`config.mk`:
```
export PLATFORM = ihp-sg13g2
export DESIGN_NAME = pc_sequencer
export DESIGN_NICKNAME = d
export VERILOG_FILES = /design/src/rtl/pc_sequencer.sv
export SDC_FILE = /design/constraint.sdc
export NUM_CORES = 1
export LEC_CHECK = 0
export BUFFER_PORTS_ARGS = -buffer_cell sg13g2_buf_2
export CAP_MARGIN = 25
export CELL_PAD_IN_SITES_DETAIL_PLACEMENT = 2
export CELL_PAD_IN_SITES_GLOBAL_PLACEMENT = 2
export CORE_ASPECT_RATIO = 1.2
export CORE_MARGIN = 20
export CORE_UTILIZATION = 42
export CTS_CLUSTER_SIZE = 5
export DETAILED_ROUTE_END_ITERATION = 10
export PLACE_DENSITY_LB_ADDON = 0.2
export SLEW_MARGIN = 20
export SYNTH_ARGS = -nofsm -noshare
export SYNTH_HDL_FRONTEND = slang
export SYNTH_SLANG_ARGS = --single-unit
```
`constraint.sdc`:
```
create_clock -name Clk -period 5 [get_ports Clk]
set_clock_uncertainty 0.2 [all_clocks]
set_input_delay 0.75 -clock Clk [delete_from_list [all_inputs] [get_ports Clk]]
set_output_delay 0.75 -clock Clk [all_outputs]
set_load 0.05 [all_outputs]
```
`src/rtl/pc_sequencer.sv`:
```
// rtl/pc_sequencer.sv - program-counter sequencer with return-address stack
// Next PC selection for sequential, branch, jump, call and return flows.
module pc_sequencer #(
  parameter int ADDR_WIDTH = 8,
  parameter int OFFSET_WIDTH = 8,
  parameter int RAS_DEPTH = 4,
  parameter logic [ADDR_WIDTH-1:0] RESET_PC = '0
) (
  input  logic                                 Clk,
  input  logic                                 Clear,
  input  logic                                 Stall,
  input  logic                                 Branch_Taken,
  input  logic                                 Jump,
  input  logic                                 Call,
  input  logic                                 Return,
  input  logic [OFFSET_WIDTH-1:0]              Offset,
  input  logic [ADDR_WIDTH-1:0]                Jump_Target,
  output logic [ADDR_WIDTH-1:0]                PC,
  output logic [ADDR_WIDTH-1:0]                Next_PC,
  output logic [$clog2(RAS_DEPTH+1)-1:0]       Stack_Depth,
  output logic                                 Stack_Overflow,
  output logic                                 Stack_Underflow
);

  localparam int DW = $clog2(RAS_DEPTH + 1);
  localparam int PW = (RAS_DEPTH > 1) ? $clog2(RAS_DEPTH) : 1;
  localparam logic [DW-1:0] DEPTH_FULL = DW'(RAS_DEPTH);
  localparam logic [PW-1:0] PTR_LAST = PW'(RAS_DEPTH - 1);

  logic [ADDR_WIDTH-1:0] ras [RAS_DEPTH];
  logic [PW-1:0]         top;
  logic [PW-1:0]         top_inc;
  logic [PW-1:0]         top_dec;

  logic signed [OFFSET_WIDTH-1:0] offset_s;
  logic [ADDR_WIDTH-1:0]          offset_ext;
  logic [ADDR_WIDTH-1:0]          seq_pc;
  logic [ADDR_WIDTH-1:0]          branch_pc;
  logic                           stack_empty;
  logic                           do_pop;
  logic                           do_push;

  // Pointer arithmetic wraps explicitly so non-power-of-two depths stay circular.
  always_comb begin
    top_inc = (top == PTR_LAST) ? '0 : top + PW'(1);
    top_dec = (top == '0) ? PTR_LAST : top - PW'(1);
  end

  always_comb begin
    offset_s    = Offset;
    offset_ext  = ADDR_WIDTH'(offset_s);
    seq_pc      = PC + ADDR_WIDTH'(1);
    branch_pc   = seq_pc + offset_ext;
    stack_empty = (Stack_Depth == '0);
    do_pop      = !Stall && Return;
    do_push     = !Stall && Call && !Return;
  end

  always_comb begin
    Next_PC = seq_pc;
    if (Stall)
      Next_PC = PC;
    else if (Return)
      Next_PC = stack_empty ? seq_pc : ras[top];
    else if (Call || Jump)
      Next_PC = Jump_Target;
    else if (Branch_Taken)
      Next_PC = branch_pc;
  end

  always_ff @(posedge Clk) begin
    if (Clear) begin
      PC              <= RESET_PC;
      Stack_Depth     <= '0;
      Stack_Overflow  <= 1'b0;
      Stack_Underflow <= 1'b0;
      top             <= '0;
    end else if (!Stall) begin
      PC <= Next_PC;
      if (do_pop) begin
        if (stack_empty) begin
          Stack_Underflow <= 1'b1;
        end else begin
          Stack_Depth <= Stack_Depth - DW'(1);
          top         <= top_dec;
        end
      end else if (do_push) begin
        top <= top_inc;
        // A push onto a full stack overwrites the oldest slot; depth saturates.
        if (Stack_Depth == DEPTH_FULL)
          Stack_Overflow <= 1'b1;
        else
          Stack_Depth <= Stack_Depth + DW'(1);
      end
    end
  end

  always_ff @(posedge Clk) begin
    if (!Clear && do_push)
      ras[top_inc] <= seq_pc;
  end

endmodule

```
`ihp-sg13g2_excerpts/config.mk`:
```
# From ihp-sg13g2/config.mk (excerpt)
# A value set with ?= is a default, which the design's own settings replace.
export DONT_USE_CELLS += \
sg13g2_lgcp_1 \
sg13g2_sighold \
sg13g2_slgcp_1 \
sg13g2_dfrbp_2
export IO_PLACER_V ?= Metal2
export IO_PLACER_H ?= Metal3
export CORE_MARGIN ?= 17.5
export PLACE_DENSITY ?= 0.65
export MIN_ROUTING_LAYER    ?= Metal2
export MAX_ROUTING_LAYER    ?= Metal5
```
`ihp-sg13g2_excerpts/tech.lef`:
```
# From ihp-sg13g2/lef/sg13g2_tech.lef (excerpt)
LAYER Metal1
  TYPE ROUTING ;
  DIRECTION HORIZONTAL ;
  PITCH 0.42 ;
  WIDTH 0.16 ;
END Metal1
LAYER Metal2
  TYPE ROUTING ;
  DIRECTION VERTICAL ;
  PITCH 0.48 ;
  WIDTH 0.20 ;
END Metal2
LAYER Metal3
  TYPE ROUTING ;
  DIRECTION HORIZONTAL ;
  PITCH 0.42 ;
  WIDTH 0.20 ;
END Metal3
LAYER Metal4
  TYPE ROUTING ;
  DIRECTION VERTICAL ;
  PITCH 0.48 ;
  WIDTH 0.20 ;
END Metal4
LAYER Metal5
  TYPE ROUTING ;
  DIRECTION HORIZONTAL ;
  PITCH 0.42 ;
  WIDTH 0.20 ;
END Metal5
# From ihp-sg13g2/lef/sg13g2_stdcell.lef (excerpt)
SITE CoreSite
  CLASS CORE ;
  SIZE 0.48 BY 3.78 ;
END CoreSite
```
`ihp-sg13g2_excerpts/setRC.tcl`:
```
# From ihp-sg13g2/setRC.tcl (excerpt)
# kohm/um and pF/um, for estimates until the routed wires are extracted.
set_layer_rc -layer Metal2 -resistance 2.53519E-03 -capacitance 1.69121E-04
set_layer_rc -layer Metal3 -resistance 1.54329E-03 -capacitance 1.82832E-04
set_layer_rc -layer Metal4 -resistance 6.31424E-04 -capacitance 1.66454E-04
set_layer_rc -layer Metal5 -resistance 6.84051E-04 -capacitance 8.57431E-05
set_wire_rc -signal -resistance 2.07259E-03 -capacitance 1.73072E-04
set_wire_rc -clock -resistance 2.48603E-03 -capacitance 1.44812E-04
```
`ihp-sg13g2_excerpts/cells.lib`:
```
/* Parts of the Liberty data used for synthesis and timing (excerpt, values as in the source). It
   holds, for a selection of cell families, the type with the most total area after synthesis of the
   first run. It also covers part of the worst setup path after layout of the first run. Some of
   that path's arcs have their delay table, in full. Of an arc's conditions, only those that set its
   delay on the path are kept. Further tables are examples, with their first few index points only.
   Everything else is left out. */
/* ihp-sg13g2/lib/sg13g2_stdcell_typ_1p20V_25C.lib */
library (sg13g2_stdcell_typ_1p20V_25C) {
  delay_model : table_lookup;
  capacitive_load_unit (1,pf);
  leakage_power_unit : "1pW";
  time_unit : "1ns";
  voltage_unit : "1V";
  nom_temperature : 25;
  nom_voltage : 1.2;
  operating_conditions (sg13g2_stdcell_typ_1p20V_25C) {
    process : 1;
    temperature : 25;
    voltage : 1.2;
  }
  power_lut_template (POWER_7x7ds1) {
    variable_1 : input_transition_time;
    variable_2 : total_output_net_capacitance;
  }
  lu_table_template (TIMING_DELAY_7x7ds1) {
    variable_1 : input_net_transition;
    variable_2 : total_output_net_capacitance;
  }
  power_lut_template (passive_POWER_7x1ds1) {
    variable_1 : input_transition_time;
  }
  cell (sg13g2_a22oi_1) {
    area : 10.8486;
    pin (Y) {
      direction : "output";
      function : "!((A1*A2)+(B1*B2))";
      max_capacitance : 0.3;
      timing () {
        related_pin : "B2";
        timing_sense : negative_unate;
        timing_type : combinational;
        when : "(A1 * !A2)";
        cell_rise (TIMING_DELAY_7x7ds1) {
          index_1 ("0.0186, 0.0966, 0.174, 0.3294, 0.6408, 1.263, 2.5074");
          index_2 ("0.001, 0.0234, 0.039, 0.0648, 0.108, 0.18, 0.3");
          values ( \
            "0.0488768, 0.181292, 0.271338, 0.41983, 0.66821, 1.08206, 1.77091", \
            "0.0767183, 0.216653, 0.307048, 0.455959, 0.704842, 1.11851, 1.80894", \
            "0.0944001, 0.250369, 0.341671, 0.49049, 0.739276, 1.15394, 1.84245", \
            "0.118289, 0.310258, 0.410019, 0.563008, 0.81227, 1.22599, 1.91567", \
            "0.150558, 0.4019, 0.523683, 0.69707, 0.958837, 1.37604, 2.06512", \
            "0.191179, 0.527392, 0.684325, 0.902302, 1.20882, 1.66016, 2.35871", \
            "0.240286, 0.68933, 0.902984, 1.18863, 1.58235, 2.12844, 2.91052" \
          );
        }
      }
    }
    pin (A1) {
      direction : "input";
      capacitance : 0.00310361;
    }
    pin (A2) {
      direction : "input";
      capacitance : 0.00309569;
    }
    pin (B1) {
      direction : "input";
      capacitance : 0.00303787;
    }
    pin (B2) {
      direction : "input";
      capacitance : 0.00301539;
    }
  }
  cell (sg13g2_dfrbpq_1) {
    area : 48.9888;
    cell_leakage_power : 510.516;
    pin (Q) {
      direction : "output";
      function : "IQ";
      max_capacitance : 0.3;
    }
    pin (CLK) {
      direction : "input";
      capacitance : 0.00276968;
      internal_power () {
        rise_power (passive_POWER_7x1ds1) {
          index_1 ("0.0186, 0.0966, 0.174");
          values ( \
            "0.0110468, 0.0106605, 0.0106869" \
          );
        }
      }
    }
    pin (D) {
      direction : "input";
      capacitance : 0.00141962;
    }
    pin (RESET_B) {
      direction : "input";
      capacitance : 0.00508666;
    }
    ff (IQ,IQN) {
      clear : "RESET_B'";
      clocked_on : "CLK";
      next_state : "D";
    }
  }
  cell (sg13g2_mux2_1) {
    area : 18.144;
    cell_leakage_power : 246.339;
    pin (X) {
      direction : "output";
      function : "(!S*A0)+(S*A1)";
      max_capacitance : 0.3;
      internal_power () {
        related_pin : "S";
        rise_power (POWER_7x7ds1) {
          index_1 ("0.0186, 0.0966");
          index_2 ("0.001, 0.0234, 0.039");
          values ( \
            "0.00907677, 0.00945737, 0.00948487", \
            "0.00898543, 0.00934673, 0.00940513" \
          );
        }
      }
    }
    pin (A0) {
      direction : "input";
      capacitance : 0.00278055;
    }
    pin (A1) {
      direction : "input";
      capacitance : 0.00288461;
    }
    pin (S) {
      direction : "input";
      capacitance : 0.00505031;
    }
  }
  cell (sg13g2_nand4_1) {
    area : 10.8864;
    pin (Y) {
      direction : "output";
      function : "!(A*B*C*D)";
      max_capacitance : 0.3;
      timing () {
        related_pin : "C";
        timing_sense : negative_unate;
        timing_type : combinational;
        cell_fall (TIMING_DELAY_7x7ds1) {
          index_1 ("0.0186, 0.0966, 0.174, 0.3294, 0.6408, 1.263, 2.5074");
          index_2 ("0.001, 0.0234, 0.039, 0.0648, 0.108, 0.18, 0.3");
          values ( \
            "0.0791897, 0.257114, 0.379621, 0.581898, 0.920276, 1.48483, 2.42468", \
            "0.10484, 0.287102, 0.410026, 0.612881, 0.951772, 1.51633, 2.45636", \
            "0.122763, 0.31317, 0.436788, 0.639716, 0.978718, 1.5433, 2.48382", \
            "0.149237, 0.359991, 0.487556, 0.692292, 1.03187, 1.59691, 2.53813", \
            "0.184844, 0.43981, 0.57861, 0.793643, 1.13878, 1.70466, 2.64554", \
            "0.231357, 0.56474, 0.728882, 0.968928, 1.3381, 1.91894, 2.86522", \
            "0.305536, 0.750595, 0.96008, 1.24848, 1.67121, 2.30329, 3.28792" \
          );
        }
      }
    }
    pin (A) {
      direction : "input";
      capacitance : 0.00287103;
    }
    pin (B) {
      direction : "input";
      capacitance : 0.00301034;
    }
    pin (C) {
      direction : "input";
      capacitance : 0.00302907;
    }
    pin (D) {
      direction : "input";
      capacitance : 0.00299934;
    }
  }
  cell (sg13g2_o21ai_1) {
    area : 9.072;
    cell_leakage_power : 126.64;
    pin (Y) {
      direction : "output";
      function : "!((A1+A2)*B1)";
      max_capacitance : 0.3;
    }
    pin (A1) {
      direction : "input";
      capacitance : 0.00337155;
    }
    pin (A2) {
      direction : "input";
      capacitance : 0.0033406;
    }
    pin (B1) {
      direction : "input";
      capacitance : 0.00320963;
    }
  }
}
```
# --- Yosys cells after proc, flatten, opt, wreduce, memory -nomap -nowiden ---
# Memory sizes are Yosys's and may differ from the RTL's. A register that Yosys moved wholly into a read port is not among the register bits.
# Cells that the tools add are included.
op_classes:
  add_sub_neg: 6
  n_eq_ne: 4
  mux: 18
  bitwise: 2
  n_reduce_logical: 15
ops:
  columns: ["cell", "n"]
  rows:
  - ["$mux W8", 5]
  - ["$mux W2", 7]
  - ["$mux W3", 4]
  - ["$add A8 B1 Y8 const B", 1]
  - ["$add A8 B8 Y8", 1]
  - ["$reduce_and A4 Y1", 2]
  - ["$reduce_and A3 Y1", 2]
  - ["$logic_and A1 B1 Y1", 4]
  - ["$ne A2 B2 Y1 const B", 2]
  - ["$add A3 B1 Y3 const B", 1]
  - ["$eq A3 B3 Y1 const B", 1]
  - ["$logic_not A1 Y1", 3]
  - ["$logic_not A3 Y1", 1]
  - ["$sub A3 B1 Y3 const B", 1]
  - ["$add A2 B1 Y2 const B", 1]
  - ["$eq A2 B2 Y1 const B", 1]
  - ["$logic_not A2 Y1", 1]
  - ["$mux W1", 2]
  - ["$not A1 Y1", 2]
  - ["$reduce_bool A2 Y1", 1]
  - ["$sub A2 B1 Y2 const B", 1]
  - ["$logic_or A1 B1 Y1", 1]
word_totals:
  regBits: 15
  ram_bits: 32
  out_inout_bits: 21
  word_cells: 51
  n_memories: 1
memory_table:
  columns: ["memory", "depth", "width", "read_ports", "rd_ports_with_merged_regs", "write_ports", "line", "source"]
  rows:
  - ["ras", 4, 8, 1, 1, 1, "30", "logic [ADDR_WIDTH-1:0] ras [RAS_DEPTH];"]

# --- Depth between registers and ports, before layout ---
# Gate-level depths: netlist of the first run.
logic_depth:
  depth_word: 7
  depth_mapped: 10

# --- Worst setup path before layout of the first run ---
# Ideal clock, no wire load.
synth_path:
  path_type: "input to output"
  startpoint: "input port Offset[2]"
  endpoint: "output port Next_PC[7]"
  arrival_time_ps: 2220
  setup_slack_ps: 1830
  stages: 8
  path_buffers: 0
  cell_sequence: "nor3_1 or4_1 a221oi_1 nand4_1 a22oi_1 nor2b_2 or4_1 nand4_1"
synth_via:
  elab_chain_len: 5
synth_rtl:
  columns: ["element", "line", "source"]
  rows:
  - ["from (decl)", "16", "input logic [OFFSET_WIDTH-1:0] Offset,"]
  - ["$add A8 B8 Y8", "53", "branch_pc = seq_pc + offset_ext;"]
  - ["$mux W8", "67", "else if (Branch_Taken)"]
  - ["$mux W8", "65", "else if (Call || Jump)"]
  - ["$mux W8", "63", "else if (Return)"]
  - ["$mux W8", "61", "if (Stall)"]
  - ["to (decl)", "19", "output logic [ADDR_WIDTH-1:0] Next_PC,"]
# No other way between the ends.

# --- Final worst setup path of the first run ---
layout_path:
  startpoint: "input port Offset[1]"
  endpoint: "output port Next_PC[7]"
# The elaborated chain is that of the path after synthesis.

# --- Cells and area after synthesis of the first run, for the excerpt's cell types ---
synth_cell_usage:
  columns: ["lib_cell", "n", "total_area_um2"]
  rows:
  - ["dfrbpq_1", 49, 2400.5]
  - ["mux2_1", 19, 344.7]
  - ["o21ai_1", 30, 272.2]
  - ["a22oi_1", 12, 130.2]
  - ["nand4_1", 4, 43.5]
  - ["types not in the excerpt (29)", 241, 2498.4]
  - ["total", 355, 5689.5]

# --- Worst setup path after layout of the first run, arc by arc ---
# Extracted parasitics: loads include the wires, and delays are computed at the effective capacitance, not at the whole load.
layout_launch:
  path_type: "input to output"
  input_arrival_ns: 0.7500
layout_arcs:
  columns: ["lib_cell", "arc", "edges", "wire_delay_in_ns", "in_slew_ns", "fanout", "output_load_pF", "arc_delay_ns"]
  rows:
  - ["buf_2", "A->X", "rise->rise", 0.0001, 0.0002, 6, 0.0287, 0.0891]
  - ["nor3_1", "B->Y", "rise->fall", 0.0005, 0.0672, 2, 0.0079, 0.0637]
  - ["or4_1", "B->X", "fall->fall", 0.0001, 0.0435, 2, 0.0142, 0.2410]
  - ["a221oi_1", "B2->Y", "fall->rise", 0.0002, 0.0780, 2, 0.0090, 0.2008]
  - ["nand3_1", "B->Y", "rise->fall", 0.0001, 0.1761, 3, 0.0170, 0.2100]
  - ["a22oi_1", "B2->Y", "fall->rise", 0.0002, 0.1726, 4, 0.0191, 0.2200]
  - ["nor2b_2", "B_N->Y", "rise->rise", 0.0001, 0.1999, 4, 0.0188, 0.2010]
  - ["or4_1", "D->X", "rise->rise", 0.0002, 0.0975, 1, 0.0044, 0.1051]
  - ["nand4_1", "C->Y", "rise->fall", 0.0000, 0.0340, 1, 0.0036, 0.1047]
  - ["buf_2", "A->X", "fall->fall", 0.0000, 0.1037, 1, 0.0540, 0.1699]
layout_path_end:
  arrival_time_ns: 2.3580
  required_time_ns: 4.0500
  setup_slack_ns: 1.6920

==> results of run 1 <==
-- flip-flops by register name, indices dropped and copies added, names as in the netlist, named ones only --
name             flops
top                  2
ras                 32
Stack_Underflow      1
Stack_Overflow       1
Stack_Depth          3
PC                   8
-- worst max-delay path, stage by stage --
cell and delay [ns]:
buf_2 0.09, nor3_1 0.06, or4_1 0.24, a221oi_1 0.20, nand3_1 0.21, a22oi_1 0.22
nor2b_2 0.20, or4_1 0.11, nand4_1 0.10, buf_2 0.17
-- cell usage after synthesis --
cell,instances
nor3_1,10
and3_1,4
nand2b_1,7
a22oi_1,12
or2_1,2
nor2b_1,8
xnor2_1,11
mux2_1,19
mux4_1,8
buf_16,1
nand2_1,35
inv_1,16
buf_8,1
a21o_1,5
dfrbpq_1,49
a221oi_1,8
buf_1,16
tiehi,1
nand4_1,4
and4_2,1
nor2b_2,1
a21oi_1,28
o21ai_1,30
and2_1,9
and3_2,1
nand3_1,14
nand3b_1,1
xor2_1,6
and4_1,2
nor2_1,34
mux2_2,2
buf_2,2
nor4_1,4
or4_1,3
-- layout make-up --
class	count	area, um2
Inverter	16	87.1
Clock inverter	7	38.1
Timing Repair Buffer	67	564
Clock buffer	9	131
Tie cell	49	356
Sequential cell	49	2400
Multi-Input combinational cell	269	2990
Fill cell	878	6660
-- per-stage QoR --
stage,worst slack (ns),cell area [um2]
2_1_floorplan,1.83,6040
3_3_place_gp,1.79,6400
3_5_place_dp,1.71,6400
4_1_cts,1.71,6570
5_1_grt,1.55,6570
6_report,1.69,6570
-- layout by cell type (no fill, tap or decap), drive strengths merged, types with 14 or more instances in the layout --
cell | Yosys | routed
nand3 | 14 | 14
inv | 16 | 23
nor2 | 34 | 34
dfrbpq | 49 | 49
tiehi | 1 | 49
nand2 | 35 | 35
mux2 | 21 | 21
o21ai | 30 | 30
buf | 20 | 76
a21oi | 28 | 28
-- final timing paths --
check,start,slack [ns],to,cells past startpoint
min,Stack_Underflow,0.09,Stack_Underflow,2
max reg2reg,PC[2],2.80,PC[7],9
min reg2reg,Stack_Underflow,0.09,Stack_Underflow,2
max,Offset[1],1.69,Next_PC[7],10
-- logic make-up (layout without fill, tap and decap cells) --
family / Yosys count / in the layout / share of synthesized area, %
xor+xnor: 17 / 17 / 4.34
compound gates: 83 / 83 / 14.7
flops: 49 / 49 / 42.2
simple gates: 140 / 140 / 21.4
buf+inv: 36 / 99 / 5.10
mux: 29 / 29 / 12.1
other cells: 1 / 49 / 0.128
-- layer usage --
| metal | track usage [%] | part of all wire, % |
|---|---|---|
| Metal2 | 21.2 | 58 |
| Metal3 | 10.1 | 39 |
| Metal4 | 0.281 | 3.0 |
| Metal5 | 0 | 0 |
-- power by group --
group          total [mW]  internal [mW]  switching (mW)
registers           0.585          0.569          0.0157
logic               0.132         0.0526          0.0799
clock network       0.166         0.0708          0.0949
==> results_dict.tcl, run 1 <==
set metrics [dict create \
    grt_usage_pct 7.54 \
    p_leak_nw 431 \
    via_count 2821 \
    tightest_slew_ns 0.452 \
    cts.sinks 49 \
    drv_fanout 0 \
    drt_pass1_iterations 4 \
    finalPower_uw 884 \
    critPathMaxFanout 6 \
    drt-metal2-wl_um 7770 \
    tns_ns 0 \
    finalNonFillerCells 466 \
    grt_overflow 0 \
    outcome "completed" \
    syn_avg_cell_area_um2 16.0 \
    synth_seq_cells 49 \
    clk_pin_slew_ns 0.05 \
    die-width_um 146 \
    slew_headroom_pct 82.0 \
    period_share_pct 66.2 \
    synth_cell_types 34 \
    crit_path_start_kind "primary input" \
    n_tap_cell 0 \
    end_kind "output port" \
    area_delta_synth_final_pct 15.4 \
    antenna_cells 0 \
    critPathRequiredTime_ns 4.05 \
    rsz0062_at_grt "false" \
    cts_setup_buffers 0 \
    clockBufferDepth 2 \
    rows 33 \
    fmax_mhz 302 \
    cts_resized 0 \
    gp_congestion 0.483 \
    cts_inserted_buffers 9 \
    clockRootBuffer "buf_4" \
    portBuffers 43 \
    routed_via_density 6.05 \
    ys_seq_area_share_pct 42.2 \
    finalSetupViolations 0 \
    route.detailed.drc 0 \
    fin_nets 484 \
    critPathKind "primary input to output port" \
    hold_viol 0 \
    mappedNetlistArea_um2 5690 \
    ant_nets 0 \
    hold_buffers 0 \
    holdWs_ns 0.0929 \
    die_height_um 168 \
    synth.largest_area_cell "dfrbpq_1" \
    synth_top_area_share_pct 42.2 \
    dp_hpwl_um 10700 \
    hold_path.class "register to register" \
    final_util_pct 49.6 \
    initial_core_util_pct 43.0 \
    dp_cells 450 \
    ir_drop_mv 1.67 \
    post_drt_wl_per_cell_um 28.6 \
    synthCells 355 \
    grt_pass1_wl_um 21000 \
    grt_max_degree 9 \
    drv_cap 0 \
    metal3_length_um 5170 \
    grt_pass1_vias 3059 \
    synth_area_leaders "dfrbpq_1, mux2_1, mux4_1, o21ai_1, nand2_1" \
    antenna_found_initial 0 \
    htree_levels 3 \
    core_area_um2 13200 \
    ios 44 \
    dieArea_um2 24500 \
    wl_um 13300 \
    p_per_area_nw_per_um2 135 \
    drt_iter0_drc 145 \
    arrival_ns 2.36 \
    wl_metal4_um 400 \
    slew_viol_final 0 \
    cts_tree "built" \
    clk_latency_ns 0.24 \
    period_minus_slack_ns 3.31 \
    ys_warn_count 1 \
    final_layout_size_suffix_gt1_share_pct 12.2 \
]
(Power assumes the default switching activity.)
==> run 2: changes to the inputs <==
ABC_AREA = 1   (was not set)
CORE_UTILIZATION = 33   (was 42)
clock period = 2.7 ns   (was 5 ns; I/O delays follow)
==> run 2 against run 1 <==
  * Power is 94% higher
  * Global-route usage is 1.2 points lower
  * Sequential power is 93% higher
  * Non-clock buffer count is 12 higher
  * Combinational power is 110% higher
==> results_dict.tcl, run 2 <==
set metrics [dict create \
    outcome "completed" \
    end_kind "output port" \
    ys_seq_area_share_pct 46.7 \
    drt-metal2-wl_um 7120 \
    slew_viol_final 0 \
    yosysMostFrequentCell "a21oi_1" \
    period_minus_slack_ns 2.52 \
    dieArea_um2 27200 \
    clk_latency_ns 0.24 \
    fin_area_um2 6250 \
    critPathKind "register to output port" \
    arrival_ns 1.92 \
    metal3_length_um 5480 \
    min_to "Stack_Overflow" \
    post_drt_wl_per_cell_um 26.4 \
    hold_buffers 0 \
    drt_iter0_drc 135 \
    hold_path.class "register to register" \
    dp_hpwl_um 10200 \
    antenna_cells 0 \
    gp_congestion 0.534 \
    final_common_cell "a21oi_1" \
    reg2reg_to "PC[7]" \
    regMostFlops "ras" \
    die_height_um 177 \
    cts.sinks 49 \
    initial_core_util_pct 34.2 \
    antenna_found_initial 0 \
    final_util_pct 41.5 \
    holdWs_ns 0.0889 \
    n_tap_cell 0 \
    grt_usage_pct 6.37 \
    mappedNetlistArea_um2 5140 \
    crit_path_start_kind "register" \
    synth.largest_area_cell "dfrbpq_1" \
    clockBufferDepth 2 \
    place_area_um2 5930 \
    rows 35 \
    core_area_um2 15100 \
    drv_cap 0 \
    tightest_slew_ns 0.355 \
    min_from "Stack_Overflow" \
    grt_pass1_wl_um 19300 \
    largest_reg_flops 32 \
    clk_pin_slew_ns 0.05 \
    top_layer "Metal4" \
    ir_drop_mv 2.90 \
    syn_avg_cell_area_um2 14.6 \
    htree_levels 3 \
    area_delta_synth_final_pct 21.6 \
    startpoint "PC[2]" \
    grt_max_degree 9 \
    via_count 2662 \
    wl_metal4_um 161 \
    routed_via_density 5.50 \
    period_share_pct 93.4 \
    yosys-top-cells-count "a21oi_1, dfrbpq_1, nand2_1" \
    critPathSlowestCell "dfrbpq_2" \
    top_regs "ras x32, PC x8, Stack_Depth x3" \
    synth_cell_types 31 \
    synth_flop_cell "dfrbpq_1" \
    cpMostUsedCell "nand2_2" \
    portBuffers 43 \
    max_stage_delay_ns 0.21 \
    synthCells 352 \
    fin_nets 502 \
    synth_top_area_share_pct 46.7 \
    p_leak_nw 557 \
    grt_pass1_vias 2864 \
    tns_ns 0 \
    r2r_slack_ns 0.79 \
    p_per_area_nw_per_um2 274 \
    whs_path_depth 2 \
    synth_area_leaders "dfrbpq_1, a21oi_1, o21ai_1, nand2_1, nor2_1" \
    synth_seq_cells 49 \
    final_layout_size_suffix_gt1_share_pct 16.7 \
    path_cells "nand3_1 > nand2b_2 > xnor2_1 > xor2_1 > nand2_2 > nand2_2 > nand2_2 > nand2_2 > nand2_2 > nand3_1 > nand2_2 > o21ai_1 > nand2_1 > nand2_2 > nand2_2 > buf_8" \
    cts_inserted_buffers 9 \
    layout.cells.most_common_list "a21oi_1, tiehi, dfrbpq_1" \
    critPathMaxFanout 5 \
    drt_pass1_iterations 4 \
    worstReg2RegStart "PC[2]" \
    slew_headroom_pct 85.8 \
    drv_fanout 0 \
    clockRootBuffer "buf_4" \
    hold_viol 0 \
    ant_nets 0 \
    die-width_um 154 \
    route.detailed.drc 0 \
    fmax_mhz 396 \
    grt_overflow 0 \
    ios 44 \
    rr_worst_depth 16 \
    finalSetupViolations 0 \
    cts_tree "built" \
    ys_warn_count 1 \
    n_fill_cell 1067 \
    critPathRequiredTime_ns 2.10 \
    wl_um 12800 \
]
==> run 2: changes by cell type in the layout (fill, tap and decap cells not counted), moves of 5 or more <==
cell	change
inv_1	+21
a21oi_1	+25
nor3_1	-5
buf_1	+10
a22oi_1	-8
mux2_1	-13
nand2_2	+14
o21ai_1	+5
mux4_1	-8
nand3_1	-6
nand2_1	+5
==> run 2: how the worst max path moves through the flow <==
stage,endpoint,cells past startpoint
floorplan,Next_PC[7],15
global placement,Next_PC[7],18
detailed placement,Next_PC[7],19
CTS,Next_PC[7],19
global route,Next_PC[7],16
finish,Next_PC[7],16
==> run 2: logic make-up (layout without fill, tap and decap cells) <==
| kind of cell | Yosys count | count (layout) | share of synthesized area [%] |
|---|---|---|---|
| AOI/OAI and AO/OA | 109 | 109 | 21.0 |
| xor gates and xnor gates | 12 | 12 | 3.39 |
| buffers and inverters | 50 | 134 | 6.11 |
| DFF | 49 | 49 | 46.7 |
| muxes | 6 | 6 | 2.12 |
| other | 1 | 49 | 0.141 |
| and+or+nand+nor | 125 | 125 | 20.6 |
==> run 2: where the power goes <==
part,internal (mW),switching (mW)
clock network,0.131,0.177
registers,1.09,0.0336
logic,0.0998,0.179
==> run 2: cell type report <==
type	instances	area (um2)	area share (%)
Clock buffer	9	131	2.09
Sequential cell	49	2410	38.5
Multi-Input combinational cell	252	2420	38.7
Inverter	39	216	3.45
Tie cell	49	356	5.69
Clock inverter	7	38.1	0.609
Timing Repair Buffer	79	684	10.9
==> run 2: through the flow <==
step / worst slack, ns / power (mW) / cells
after floorplan: 0.284 / 1.32 / 400
after global placement: 0.331 / 1.39 / 452
after detailed placement: 0.260 / 1.40 / 452
after CTS: 0.0115 / 1.71 / 468
after global routing: -0.0141 / 1.79 / 484
final: 0.177 / 1.71 / 484
==> run 2: layer usage <==
metal   vias up  global-route usage (%)
Metal2     1216                    16.4
Metal4        0                       0
Metal3       21                    9.90
Metal1     1425                       -
Metal5        -                       0
==> run 2: timing repair <==
item,in CTS,in global routing
resized for setup,0,10
endpoints found under the setup margin,0,3
setup buffers,0,16
==> run 2: worst max-delay path: cells and delay by family (launching register included) <==
family,cells,cell delay [ns]
simple gates,12,0.91
buf+inv,1,0.11
flops,1,0.21
compound gates,1,0.10
xor+xnor,2,0.37
